**config.mk**
```make
export PLATFORM = asap7
export DESIGN_NAME = i2c_line_receiver
export DESIGN_NICKNAME = d
export VERILOG_FILES = /design/src/rtl/i2c_line_receiver_pkg.sv /design/src/rtl/i2c_glitch_filter.sv /design/src/rtl/i2c_line_receiver.sv
export SDC_FILE = /design/constraint.sdc
export NUM_CORES = 1
export LEC_CHECK = 0
export BUFFER_PORTS_ARGS = -buffer_cell BUFx2_ASAP7_75t_R
export CORE_MARGIN = 1.5
export CORE_UTILIZATION = 60
export CORNER = WC
export CTS_BUF_LIST = BUFx4_ASAP7_75t_R BUFx8_ASAP7_75t_R BUFx16f_ASAP7_75t_R
export DETAILED_ROUTE_END_ITERATION = 12
export PLACE_DENSITY = 0.88
export SLEW_MARGIN = 25
export SYNTH_ARGS = -nofsm -noshare
export SYNTH_HDL_FRONTEND = slang
export SYNTH_SLANG_ARGS = --single-unit
```
**constraint.sdc**
```tcl
# times in ps, capacitances in fF
create_clock -name clk -period 690 [get_ports clk]
set_input_delay 69 -clock clk [delete_from_list [all_inputs] [get_ports clk]]
set_output_delay 69 -clock clk [all_outputs]
set_load 0.5 [all_outputs]
```
**src/rtl/i2c_line_receiver_pkg.sv**
```systemverilog
// Shared constants for the I2C line receiver: filter default, bit-counter
// terminal value and idle (reset) levels of the bus lines.
package i2c_line_receiver_pkg;

  localparam int         FILTER_LEN_DEF = 3;
  localparam int         CNT_W_DEF      = 4;
  localparam logic [3:0] BIT_CNT_ACK    = 4'd8;
  localparam logic       SCL_IDLE       = 1'b1;
  localparam logic       SDA_IDLE       = 1'b1;

endpackage

```
**src/rtl/i2c_glitch_filter.sv**
```systemverilog
// Two-flop synchroniser followed by a persistence filter: the output only
// follows the synchronised line after FILTER_LEN consecutive differing clocks.
module i2c_glitch_filter #(
  parameter int   FILTER_LEN = 3,
  parameter int   CNT_W      = 4,
  parameter logic RST_VAL    = 1'b1
) (
  input  logic clk,
  input  logic rst_n,
  input  logic line_i,
  output logic line_o
);

  localparam logic [CNT_W-1:0] LEN_M1 = CNT_W'(FILTER_LEN - 1);

  logic             sync1_q, sync2_q;
  logic             filt_q, filt_d;
  logic [CNT_W-1:0] cnt_q, cnt_d;

  always_comb begin
    filt_d = filt_q;
    cnt_d  = '0;
    // The FILTER_LEN-th differing clock flips the output and restarts the count.
    if (sync2_q != filt_q) begin
      if (cnt_q == LEN_M1) begin
        filt_d = sync2_q;
      end else begin
        cnt_d = cnt_q + 1'b1;
      end
    end
  end

  always_ff @(posedge clk or negedge rst_n) begin
    if (!rst_n) begin
      sync1_q <= RST_VAL;
      sync2_q <= RST_VAL;
      filt_q  <= RST_VAL;
      cnt_q   <= '0;
    end else begin
      sync1_q <= line_i;
      sync2_q <= sync1_q;
      filt_q  <= filt_d;
      cnt_q   <= cnt_d;
    end
  end

  assign line_o = filt_q;

endmodule

```
**src/rtl/i2c_line_receiver.sv**
```systemverilog
// I2C receive front end: filtered SCL/SDA, edge and START/STOP detection,
// and 8-bit + ACK deserialisation into single-cycle pulses.
module i2c_line_receiver
  import i2c_line_receiver_pkg::*;
#(
  parameter int FILTER_LEN = FILTER_LEN_DEF,
  parameter int CNT_W      = CNT_W_DEF
) (
  input  logic       clk,
  input  logic       rst_n,
  input  logic       scl_i,
  input  logic       sda_i,
  output logic       scl_o,
  output logic       sda_o,
  output logic       scl_rise_o,
  output logic       scl_fall_o,
  output logic       start_o,
  output logic       stop_o,
  output logic       busy_o,
  output logic [7:0] data_o,
  output logic       byte_valid_o,
  output logic       ack_o,
  output logic       ack_valid_o,
  output logic       frame_err_o
);

  logic scl_f, sda_f;

  i2c_glitch_filter #(.FILTER_LEN(FILTER_LEN), .CNT_W(CNT_W), .RST_VAL(SCL_IDLE)) u_scl_filt (
    .clk   (clk),
    .rst_n (rst_n),
    .line_i(scl_i),
    .line_o(scl_f)
  );

  i2c_glitch_filter #(.FILTER_LEN(FILTER_LEN), .CNT_W(CNT_W), .RST_VAL(SDA_IDLE)) u_sda_filt (
    .clk   (clk),
    .rst_n (rst_n),
    .line_i(sda_i),
    .line_o(sda_f)
  );

  logic       prev_scl_q, prev_sda_q;
  logic       rise_d, fall_d, start_d, stop_d;
  logic       rise_q, fall_q, start_q, stop_q;
  logic [3:0] bit_cnt_q, bit_cnt_d;
  logic [6:0] shreg_q, shreg_d;
  logic [7:0] data_q, data_d;
  logic       ack_q, ack_d;
  logic       busy_q, busy_d;
  logic       byte_vld_q, byte_vld_d;
  logic       ack_vld_q, ack_vld_d;
  logic       ferr_q, ferr_d;

  // START/STOP need SCL stable high, so a simultaneous SCL change masks them.
  always_comb begin
    rise_d  = ~prev_scl_q & scl_f;
    fall_d  = prev_scl_q & ~scl_f;
    start_d = prev_scl_q & scl_f & prev_sda_q & ~sda_f;
    stop_d  = prev_scl_q & scl_f & ~prev_sda_q & sda_f;
  end

  always_comb begin
    bit_cnt_d  = bit_cnt_q;
    shreg_d    = shreg_q;
    data_d     = data_q;
    ack_d      = ack_q;
    busy_d     = busy_q;
    byte_vld_d = 1'b0;
    ack_vld_d  = 1'b0;
    ferr_d     = 1'b0;
    if (start_d || stop_d) begin
      bit_cnt_d = '0;
      ferr_d    = (bit_cnt_q != 4'd0);
      busy_d    = start_d;
    end else if (rise_d && busy_q) begin
      if (bit_cnt_q == BIT_CNT_ACK) begin
        ack_d     = ~sda_f;
        ack_vld_d = 1'b1;
        bit_cnt_d = '0;
      end else begin
        shreg_d   = {shreg_q[5:0], sda_f};
        bit_cnt_d = bit_cnt_q + 4'd1;
        if (bit_cnt_q == 4'd7) begin
          data_d     = {shreg_q, sda_f};
          byte_vld_d = 1'b1;
        end
      end
    end
  end

  always_ff @(posedge clk or negedge rst_n) begin
    if (!rst_n) begin
      prev_scl_q <= SCL_IDLE;
      prev_sda_q <= SDA_IDLE;
      rise_q     <= 1'b0;
      fall_q     <= 1'b0;
      start_q    <= 1'b0;
      stop_q     <= 1'b0;
      bit_cnt_q  <= '0;
      shreg_q    <= '0;
      data_q     <= 8'h00;
      ack_q      <= 1'b0;
      busy_q     <= 1'b0;
      byte_vld_q <= 1'b0;
      ack_vld_q  <= 1'b0;
      ferr_q     <= 1'b0;
    end else begin
      prev_scl_q <= scl_f;
      prev_sda_q <= sda_f;
      rise_q     <= rise_d;
      fall_q     <= fall_d;
      start_q    <= start_d;
      stop_q     <= stop_d;
      bit_cnt_q  <= bit_cnt_d;
      shreg_q    <= shreg_d;
      data_q     <= data_d;
      ack_q      <= ack_d;
      busy_q     <= busy_d;
      byte_vld_q <= byte_vld_d;
      ack_vld_q  <= ack_vld_d;
      ferr_q     <= ferr_d;
    end
  end

  assign scl_o        = scl_f;
  assign sda_o        = sda_f;
  assign scl_rise_o   = rise_q;
  assign scl_fall_o   = fall_q;
  assign start_o      = start_q;
  assign stop_o       = stop_q;
  assign busy_o       = busy_q;
  assign data_o       = data_q;
  assign byte_valid_o = byte_vld_q;
  assign ack_o        = ack_q;
  assign ack_valid_o  = ack_vld_q;
  assign frame_err_o  = ferr_q;

endmodule

```
## Yosys cells after proc, flatten, opt, wreduce, memory -nomap -nowiden

Index checks and enable logic that the tools add are counted.

- Multiplexer cells: 15
- $add $sub $neg: 3
- Bitwise operators: 13
- Reduce and logical (&&, ||, !) cells: 9
- Equal/unequal tests: 6

Operators with widths:

| operator | number |
|---|---|
| $mux 4 | 7 |
| $add 4x1->4 const B | 3 |
| $eq 4x2->1 const B | 2 |
| $mux 1 | 8 |
| $and 1x1->1 | 7 |
| $not 1->1 | 6 |
| $reduce_and 3->1 | 2 |
| $eq 4x3->1 const B | 1 |
| $eq 4x4->1 const B | 1 |
| $reduce_and 2->1 | 2 |
| $reduce_and 4->1 | 1 |
| $reduce_bool 4->1 | 1 |
| $ne 1x1->1 | 2 |
| $reduce_bool 2->1 | 1 |
| $logic_and 1x1->1 | 1 |
| $logic_or 1x1->1 | 1 |

- Bits in registers: 44

## Logic depth before layout (Yosys ltp)

Gate-level depths: netlist (run 1).

- Depth in word-level cells: 6
- Mapped depth: 6

## Cells and area by module

Synthesis (run 1) repeated with hierarchy kept, for this count alone.

- Cells, all modules: 174
- Area total of the unflattened synthesis: 28.154 µm²

By module, submodules not included:

| module | area an instance (µm²) | instances | cells each |
|---|---|---|---|
| i2c_line_receiver | 19.144 | 1 | 120 |
| i2c_glitch_filter | 4.505 | 2 | 27 |

## Least setup slack after synthesis (run 1)

No wires, ideal clock.

- Kind: reg2reg
- Start: reg bit_cnt_q[1]
- End: reg shreg_q[0]
- Slack: 339.3 ps
- Data required time: 651.4 ps
- Stages on the path, launching flop included: 6
- Setup time: 38.6 ps
- Path buffers: 1
- Data arrival time: 312.2 ps
- Cell sequence: DFFASRHQNx1 NAND3x1 OR2x2 BUFx2 NAND2x1 AOI21x1

- Longest elaborated chain between the ends: 3

RTL lines:

| what | line | source |
|---|---|---|
| from (decl) | i2c_line_receiver.sv:46 | `logic [3:0] bit_cnt_q, bit_cnt_d;` |
| from (signal assigned) | i2c_line_receiver.sv:115 | `bit_cnt_q <= bit_cnt_d;` |
| $eq 4x4->1 | i2c_line_receiver.sv:77 | `if (bit_cnt_q == BIT_CNT_ACK) begin` |
| $not 1->1 (no line) | n/a |  |
| $reduce_and 3->1 (no line) | n/a |  |
| to (signal assigned) | i2c_line_receiver.sv:116 | `shreg_q <= shreg_d;` |
| to (decl) | i2c_line_receiver.sv:47 | `logic [6:0] shreg_q, shreg_d;` |

No other way between the ends.
A chain may end at the register's enable or synchronous reset.

## Worst setup path in the final report (run 1)

- Start: reg u_scl_filt.filt_q (netlist: u_scl_filt.line_o)
- End: reg shreg_q[2]

- Longest elaborated chain between the ends: 6

RTL lines:

| what | line | source |
|---|---|---|
| from (decl) | i2c_glitch_filter.sv:17 | `logic filt_q, filt_d;` |
| from (signal assigned) | i2c_glitch_filter.sv:42 | `filt_q <= filt_d;` |
| $and 1x1->1 | i2c_line_receiver.sv:59, i2c_line_receiver.sv:60 |  |
| $and 1x1->1 (on tied branches) (2 in a row) | i2c_line_receiver.sv:59, i2c_line_receiver.sv:60 |  |
| $logic_or 1x1->1 | i2c_line_receiver.sv:72 | `if (start_d \|\| stop_d) begin` |
| $not 1->1 (no line) | n/a |  |
| $reduce_and 3->1 (no line) (*) | n/a |  |

Mark *: on every way between the ends. The rest lies on a longest branch, timed or not.

==> results of run 1 <==
## per-layer routing
layer	routed length, µm	up-vias	track usage [%]
M1	-	649	-
M2	143	938	12.0
M3	213	95	11.4
M4	44	16	2.42
M5	8	0	1.36
M6	0	0	0
M7	0	-	0
## cell usage after synthesis, drive strengths merged, types with 4 or more instances
cell type	count
NOR2	4
DFFASRHQN	44
NAND2	8
OA211	4
AND2	6
OR3	7
INV	31
BUF	9
OA21	4
XOR2	5
AOI21	14
AND3	25
## cell type report
class                           count  area [µm²]
Clock buffer                        8       0.889
Fill cell                         228        12.6
Inverter                           31        1.53
Multi-Input combinational cell     91        9.39
Sequential cell                    44        16.7
Tap cell                           50        1.46
Tie cell                           44        1.92
Timing Repair Buffer               25        1.82
## sequential cells by signal (all words and copies together), names as in the netlist, 4 cells and up
signal            flops
u_scl_filt.cnt_q      4
data_o                8
shreg_q               7
bit_cnt_q             4
u_sda_filt.cnt_q      4
## worst max path at each step
stage / cells past startpoint / slack [ps] / start / end
global route: 4 / 291 / u_scl_filt.line_o / shreg_q[0]
finish: 4 / 307 / u_scl_filt.line_o / shreg_q[2]
detailed placement: 4 / 311 / u_scl_filt.line_o / shreg_q[2]
CTS: 4 / 307 / u_scl_filt.line_o / shreg_q[2]
global placement: 4 / 320 / u_scl_filt.line_o / shreg_q[5]
floorplan: 5 / 339 / bit_cnt_q[1] / shreg_q[0]
## cell usage in the layout, fill, tap and decap left out, types with 5 or more instances in the layout
cell / Yosys / final
INVx1: 28 / 28
BUFx4: 0 / 7
AOI21x1: 14 / 14
DFFASRHQNx1: 44 / 44
AND2x2: 6 / 6
NAND2x1: 7 / 7
TIEHIx1: 1 / 44
XOR2x2: 5 / 5
OR3x1: 7 / 7
AND3x1: 25 / 25
BUFx2: 7 / 25
## where the power goes
part | switching (W) | internal, W | leakage [nW]
registers | 0.0000178 | 0.0000680 | 95.9
logic | 0.0000267 | 0.0000285 | 212
clock network | 0.0000169 | 0.0000180 | 14.9
total | 0.0000614 | 0.000115 | 323
## stage by stage
| step | cells | util [%] | hold WS (ps) | worst slack, ps | total power [W] |
|---|---|---|---|---|---|
| 2_1_floorplan | 219 | - | 26.2 | 339 | 0.000135 |
| 3_3_place_gp | 283 | 70.6 | 67.7 | 320 | 0.000141 |
| 3_5_place_dp | 283 | 70.6 | 69.0 | 311 | 0.000142 |
| 4_1_cts | 293 | 72.8 | 10.5 | 307 | 0.000177 |
| 5_1_grt | 293 | 72.8 | 7.49 | 291 | 0.000183 |
| 6_report | 293 | 72.8 | 8.27 | 307 | 0.000176 |
## worst max-delay path, stage by stage (launching register included)
cell	delay [ps]
DFFASRHQNx1	153
INVx8	25
AND3x1	81
NAND2x1	63
AOI21x1	28
## cell families (layout without fill, tap and decap cells)
logic type,after synthesis,in the layout
AND/OR/NAND/NOR,58,58
flip-flops,44,44
buffers and inverters,40,64
AO/OA/AOI/OAI,28,28
XOR/XNOR,5,5
other,1,44
## what timing repair did
action	CTS	global route
gates resized for setup	0	0
endpoints found under the hold margin	2	0
hold buffers	2	0
==> flow_metrics.tcl, run 1 <==
set metrics [dict create \
    relSlewSlack_pct 46.5 \
    yosysUniqueCellTypes 26 \
    stdcell_area_um2 33.7 \
    cp.required_ps 738 \
    worst_pin_slew_ps 171 \
    hp-class "in2async" \
    maxCapViolations 0 \
    path_class "reg2reg" \
    endpoint_kind "flip-flop" \
    start_util_pct 61.7 \
    synth_seq_cells 44 \
    die-width_um 9.90 \
    drtPass1Iterations 3 \
    cts_tree "built" \
    cts.sinks 44 \
    viasPerCell 5.80 \
    wirelength_um 409 \
    drive_above_1_share_pct 24.7 \
    synth_top_area_cell "DFFASRHQNx1" \
    grt_pass1_wl_um 726 \
    cts_buffers 5 \
    synth_xor_area_share_pct 2.81 \
    synth_adder_area_share_pct 0 \
    slew_violations 0 \
    grt_pass1_vias 1593 \
    grt_use_total_pct 5.56 \
    cts-root-buf "BUFx4" \
    grt_start_max_net_pins 25 \
    vias 1698 \
    r2r_setup_slack_ps 307 \
    tns_ps 0 \
    rows 25 \
    ir_drop_v 0.00137 \
    area_growth_pct 18.0 \
    synth_compound_area_share_pct 10.9 \
    hpwlAfterDp_um 316 \
    synth_area_per_cell_um2 0.162 \
    post-cts-setup-buffers 0 \
    async_flop_share_pct 100 \
    n_antenna_cell 0 \
    finalSetupViolCount 0 \
    p_leak_nw 323 \
    core_um2 46.3 \
    finalCritPeriodShare_pct 55.5 \
    r2r_start "u_scl_filt.line_o" \
    synth_cells 176 \
    avgRoutedWirePerCell_um 1.40 \
    io_buffers 22 \
    rsz0062_at_grt "false" \
    hold_viol_final 0 \
    synth_flop_cell "DFFASRHQNx1" \
    yosys.area.top_type_share_pct 58.4 \
    overflow 0 \
    placed_area_um2 32.7 \
    fin_nets 246 \
    dieArea_um2 98.0 \
    rr_worst_depth 4 \
    synthSimpleGateAreaFrac_pct 19.1 \
    synth_comb_area_leader "simple AND/OR/NAND/NOR gates" \
    max_freq_mhz 2610 \
    clk_latency_ps 81 \
    finClkSkew_ps 5.86 \
    status "finished, final reports clean" \
    netlist_area_um2 28.6 \
    synth_area_leaders "DFFASRHQNx1, AND3x1, AOI21x1" \
    path_clk_slew_ps 36 \
    ys_seq_area_share_pct 58.4 \
    drtIter0Drc 29 \
    die_h_um 9.90 \
    worstPathMaxFanout 10 \
    io_pins 23 \
    ys_warn_count 1 \
    p_per_area_nw_per_um2 5230 \
    critPathArrivalTime_ps 431 \
    h-tree-depth 2 \
    cts_buffer_depth 2 \
    post-route-min-period_ps 383 \
    r2r-end "shreg_q[2]" \
    start_kind "flip-flop" \
    drc 0 \
    gp_congestion 0.501 \
    ant_nets 0 \
]
(Power assumes the default switching activity.)
==> run 2, diff against run 1 <==
ABC_AREA = 1   (was default)
CORE_UTILIZATION = 59   (was 60)
PLACE_DENSITY = 0.86   (was 0.88)
clock period = 368 ps   (was 690 ps; I/O delays follow)
==> run 2 against run 1 <==
- global-route usage up 0.090 points
- critical path type unchanged
- cell area up 9.2%
- worst setup slack worse by 270 ps
- largest power group unchanged
==> flow_metrics.tcl, run 2 <==
set metrics [dict create \
    status "finished, final reports clean" \
    power_w 0.000302 \
    io_buffers 22 \
    max_freq_mhz 2990 \
    hp-class "in2async" \
    wirelength_um 431 \
    hold_viol_final 0 \
    cp_slowest_stage_delay_ps 128 \
    critPathArrivalTime_ps 385 \
    finalCritPeriodShare_pct 90.9 \
    maxCapViolations 0 \
    drive_above_1_share_pct 24.9 \
    grt_start_max_net_pins 24 \
    cts_buffer_depth 2 \
    die-width_um 10.2 \
    core_um2 50.0 \
    worst_pin_slew_ps 177 \
    slew_violations 0 \
    crit_path_top_delay_cell "DFFASRHQNx1" \
    p_comb_share_pct 36.9 \
    path_clk_slew_ps 37 \
    worstPathMaxFanout 5 \
    relSlewSlack_pct 44.6 \
    clk_latency_ps 81 \
    synth_seq_cells 44 \
    vias 1798 \
    clockPowerShare_pct 19.4 \
    netlist_area_um2 30.4 \
    endpoint_kind "flip-flop" \
    p_switching_w 0.000121 \
    path_class "reg2reg" \
    drtIter0Drc 18 \
    place_ws_ps 34.6 \
    ant_nets 0 \
    use_m4_pct 2.04 \
    grt_pass1_vias 1760 \
    post-route-min-period_ps 334 \
    ys_seq_area_share_pct 54.9 \
    die_h_um 10.2 \
    cp.required_ps 419 \
    n_antenna_cell 0 \
    start_util_pct 60.8 \
    synth_cells 198 \
    path_cells "NAND3x2 -> BUFx2 -> NOR2x2 -> OAI21x1" \
    ctsResizeCount 0 \
    dieArea_um2 104 \
    async_flop_share_pct 100 \
    finalWorstSetupSlack_ps 33.6 \
    ys_warn_count 1 \
    cts_buffers 5 \
    placed_area_um2 35.7 \
    synthTopCellsByCount "DFFASRHQNx1, INVx1, NAND2x1" \
    layout_common_cells "DFFASRHQNx1, TIEHIx1, INVx1, BUFx2, NAND2x1" \
    finClkSkew_ps 5.62 \
    yosys.area.top_type_share_pct 54.9 \
    yosysUniqueCellTypes 28 \
    h-tree-depth 2 \
    m3_usage_pct 11.4 \
    p_per_area_nw_per_um2 8210 \
    stdcell_area_um2 36.8 \
    synth_most_common_cell "DFFASRHQNx1" \
    io_pins 23 \
    internal_power_w 0.000181 \
    drc 0 \
    avgRoutedWirePerCell_um 1.29 \
    tns_ps 0 \
    synth_top_area_cell "DFFASRHQNx1" \
    critical_path.top_delay_family "flip-flops" \
    ir_drop_v 0.00321 \
    gp_congestion 0.562 \
    rows 26 \
    synth_area_leaders "DFFASRHQNx1, OAI21x1, NAND2x1" \
    fin_nets 284 \
    area_growth_pct 21.1 \
    stdcell_count 333 \
    cts_tree "built" \
    post-cts-setup-buffers 0 \
    path_buf_inv 1 \
    synth_flop_cell "DFFASRHQNx1" \
    grt_pass1_wl_um 748 \
    p_leak_nw 344 \
    synth_area_per_cell_um2 0.154 \
    cts-root-buf "BUFx4" \
    dp_cells 320 \
    largest_register_ffs 8 \
    power_frac_seq_pct 43.7 \
    viasPerCell 5.40 \
    drtPass1Iterations 3 \
    busiest_layer "M2" \
    start_kind "flip-flop" \
    hpwlAfterDp_um 342 \
    cts.sinks 44 \
    rsz0062_at_grt "false" \
    grt_util_m2_pct 12.4 \
    grt_use_total_pct 5.65 \
    overflow 0 \
    switching_share_pct 40.1 \
    finalSetupViolCount 0 \
]
## run 2: changes by cell type after synthesis, moves of 6 or more
cell / before / now
AND3x1: 25 / 3
AOI21x1: 14 / 6
BUFx2: 7 / 1
INVx1: 28 / 37
NAND2x1: 7 / 30
NOR2x1: 4 / 13
OAI21x1: 3 / 23
OR3x1: 7 / 1
## run 2: final cells by class
| class | instances | area [µm²] |
|---|---|---|
| fillers | 264 | 13.2 |
| clock buffers | 6 | 0.612 |
| clock inverters | 2 | 0.131 |
| multi-input cells | 106 | 11.3 |
| flip-flops and latches | 44 | 16.7 |
| well taps | 52 | 1.52 |
| repair buffers | 35 | 2.57 |
| inverters | 44 | 2.11 |
| tie cells | 44 | 1.92 |
## run 2: kinds of logic after synthesis
logic type | count (synthesis) | synth area share (%)
AOI/OAI and AO/OA | 37 | 13.6
xor gates and xnor gates | 3 | 1.58
DFF | 44 | 54.9
buffers and inverters | 47 | 7.96
and+or+nand+nor | 66 | 21.9
other | 1 | 0.144
## run 2: what timing repair did
item	in CTS	in global routing
hold buffers	5	0
setup endpoints to repair	0	0
endpoints found under the hold margin	15	0
## run 2: power groups by stage
stage                     combinational (W)  sequential [W]  clock [W]
after CTS                          0.000112        0.000132  0.0000588
after global placement             0.000110        0.000134          0
after global routing               0.000119        0.000134  0.0000617
after detailed placement           0.000111        0.000135          0
after floorplan                   0.0000948        0.000132          0
final                              0.000111        0.000132  0.0000588
## run 2: metrics by stage
| stage | utilization (%) | hold slack [ps] |
|---|---|---|
| 3_5_place_dp | 71.3 | 43.7 |
| 4_1_cts | 73.5 | 0.924 |
| 5_1_grt | 73.5 | 1.02 |
| 2_1_floorplan | - | -6.04 |
| 3_3_place_gp | 71.3 | 43.6 |
| 6_report | 73.5 | 0.507 |
## run 2: worst register-to-register path, stage by stage, from the launching register on
cell and delay [ps]:
DFFASRHQNx1 128, NAND3x2 63, BUFx2 61, NOR2x2 31, OAI21x1 22
## run 2: path summary, 6_finish.rpt
path / from / endpoint / slack [ps] / cells past startpoint
min in group clk: sda_i / u_sda_filt.sync1_q / 4 / 3
min reg2reg: u_scl_filt.sync1_q / u_scl_filt.sync2_q / 67 / 1
min: rst_n / bit_cnt_q[2] / 0.5 / 2
max in group asynchronous: rst_n / u_scl_filt.cnt_q[2] / 232 / 3
max reg2reg: prev_scl_q / ack_o / 34 / 4
max: prev_scl_q / ack_o / 34 / 4
## run 2: layer usage
layer  vias to the layer above  wire (µm)
M1                         714          -
M2                         987        157
M3                          80        222
M4                          17         38
M5                           0         12
M6                           0          0
M7                           -          0
==> run 3, diff against run 2 <==
CORE_UTILIZATION = 50   (was 59)
PLACE_DENSITY = 0.76   (was 0.86)
==> run 3 against run 2 <==
- wire length up 2.1%
- global-route usage down 0.56 points
- power up 2.5%
- utilization down 10 points
- non-clock buffer count up 4
- critical endpoint is now bit_cnt_q[1]
- largest power group unchanged
- clock-buffer cell count unchanged
- clock skew up 0.24 ps
- combinational power about the same
- cell count up 2.4%
- sequential power about the same
- via count up 1.5%
==> flow_metrics.tcl, run 3 (synthesis gave the netlist of run 2 again) <==
set metrics [dict create \
    cts_buffers 5 \
    place_ws_ps 35.1 \
    viasPerCell 5.35 \
    drtPass1Iterations 2 \
    cts-root-buf "BUFx4" \
    relSlewSlack_pct 66.6 \
    grt_use_total_pct 5.09 \
    finalCritPeriodShare_pct 91.5 \
    cts.sinks 44 \
    finalWorstSetupSlack_ps 31.2 \
    h-tree-depth 2 \
    maxCapViolations 0 \
    cts_buffer_depth 2 \
    stdcell_area_um2 37.3 \
    vias 1825 \
    whs_ps 8.50 \
    die_h_um 10.8 \
    ir_drop_v 0.00237 \
    overflow 0 \
    ctsResizeCount 0 \
    ctsHoldBuffers 7 \
    avgRoutedWirePerCell_um 1.29 \
    fin_nets 288 \
    worst_pin_slew_ps 107 \
    worstPathMaxFanout 5 \
    gp_congestion 0.525 \
    cp.required_ps 418 \
    start_util_pct 51.7 \
    grt_start_max_net_pins 25 \
    r2r_setup_slack_ps 31 \
    die-width_um 10.8 \
    tns_ps 0 \
    rows 28 \
    endpoint_kind "flip-flop" \
    path_class "reg2reg" \
    area_growth_pct 22.8 \
    final_core_util_pct 63.5 \
    grt_pass1_wl_um 745 \
    finClkSkew_ps 5.86 \
    io_buffers 22 \
    p_per_area_nw_per_um2 8300 \
    rr_worst_depth 5 \
    io_pins 23 \
    core_um2 58.8 \
    grt_pass1_vias 1723 \
    drtIter0Drc 13 \
    cts_tree "built" \
    drc 0 \
    rsz0062_at_grt "false" \
    ant_nets 0 \
    clk_latency_ps 83 \
    max_freq_mhz 2970 \
    start_kind "flip-flop" \
    post-cts-setup-buffers 0 \
    hold_viol_final 0 \
    path_clk_slew_ps 39 \
    placed_area_um2 35.8 \
    dieArea_um2 117 \
    slew_violations 0 \
    status "finished, final reports clean" \
    p_leak_nw 351 \
    hpwlAfterDp_um 338 \
    largest_register_ffs 8 \
    wirelength_um 440 \
    hp-class "in2async" \
    drive_above_1_share_pct 26.0 \
    finalSetupViolCount 0 \
    n_antenna_cell 0 \
    layout_common_cells "DFFASRHQNx1, TIEHIx1, BUFx2, INVx1, NAND2x1" \
    post-route-min-period_ps 337 \
    critPathArrivalTime_ps 387 \
]
run 3: cell types whose count changed in the layout (fill, tap and decap cells not counted), sizes merged:
| cell | previous run | this run |
|---|---|---|
| BUF | 41 | 45 |
run 3: area by class of cell:
class	instances	area (µm²)
repair buffers	39	2.86
flip-flops and latches	44	16.7
fillers	318	21.5
multi-input cells	106	11.3
clock buffers	6	0.685
tie cells	44	1.92
inverters	44	2.11
clock inverters	2	0.175
well taps	56	1.63
run 3: layer usage:
layer  vias to the layer above  GRT usage [%]  routed length, µm
M1                         723              -                  -
M2                        1009           11.0                170
M3                          70           10.2                224
M4                          23           1.67                 31
M5                           0           2.05                 14
M6                           0              0                  0
M7                           -              0                  0
run 3: path summary, 6_finish.rpt:
path | startpoint | end
min in group clk | scl_i | u_scl_filt.sync1_q
max in group asynchronous | rst_n | shreg_q[5]
min reg2reg | u_scl_filt.sync1_q | u_scl_filt.sync2_q
max reg2reg | u_sda_filt.line_o | bit_cnt_q[1]
min | rst_n | u_scl_filt.line_o
max | u_sda_filt.line_o | bit_cnt_q[1]
run 3: power by group:
group          switching [W]  total [W]  internal (W)  leakage (nW)
logic              0.0000655   0.000113     0.0000471           249
clock network      0.0000364  0.0000651     0.0000287          14.4
registers          0.0000215   0.000132      0.000110          87.9
total               0.000123   0.000310      0.000186           351
run 3: critical path, stage by stage, from the launching register on:
cell,delay [ps]
DFFASRHQNx1,128
INVx3,32
NOR2x1,29
OAI21x1,57
NAND2x1,35
OAI21x1,23
run 3: stage by stage:
stage,std cells,total power (W)
2_1_floorplan,241,0.000227
3_3_place_gp,324,0.000245
3_5_place_dp,324,0.000247
4_1_cts,339,0.000312
5_1_grt,341,0.000322
6_report,341,0.000310
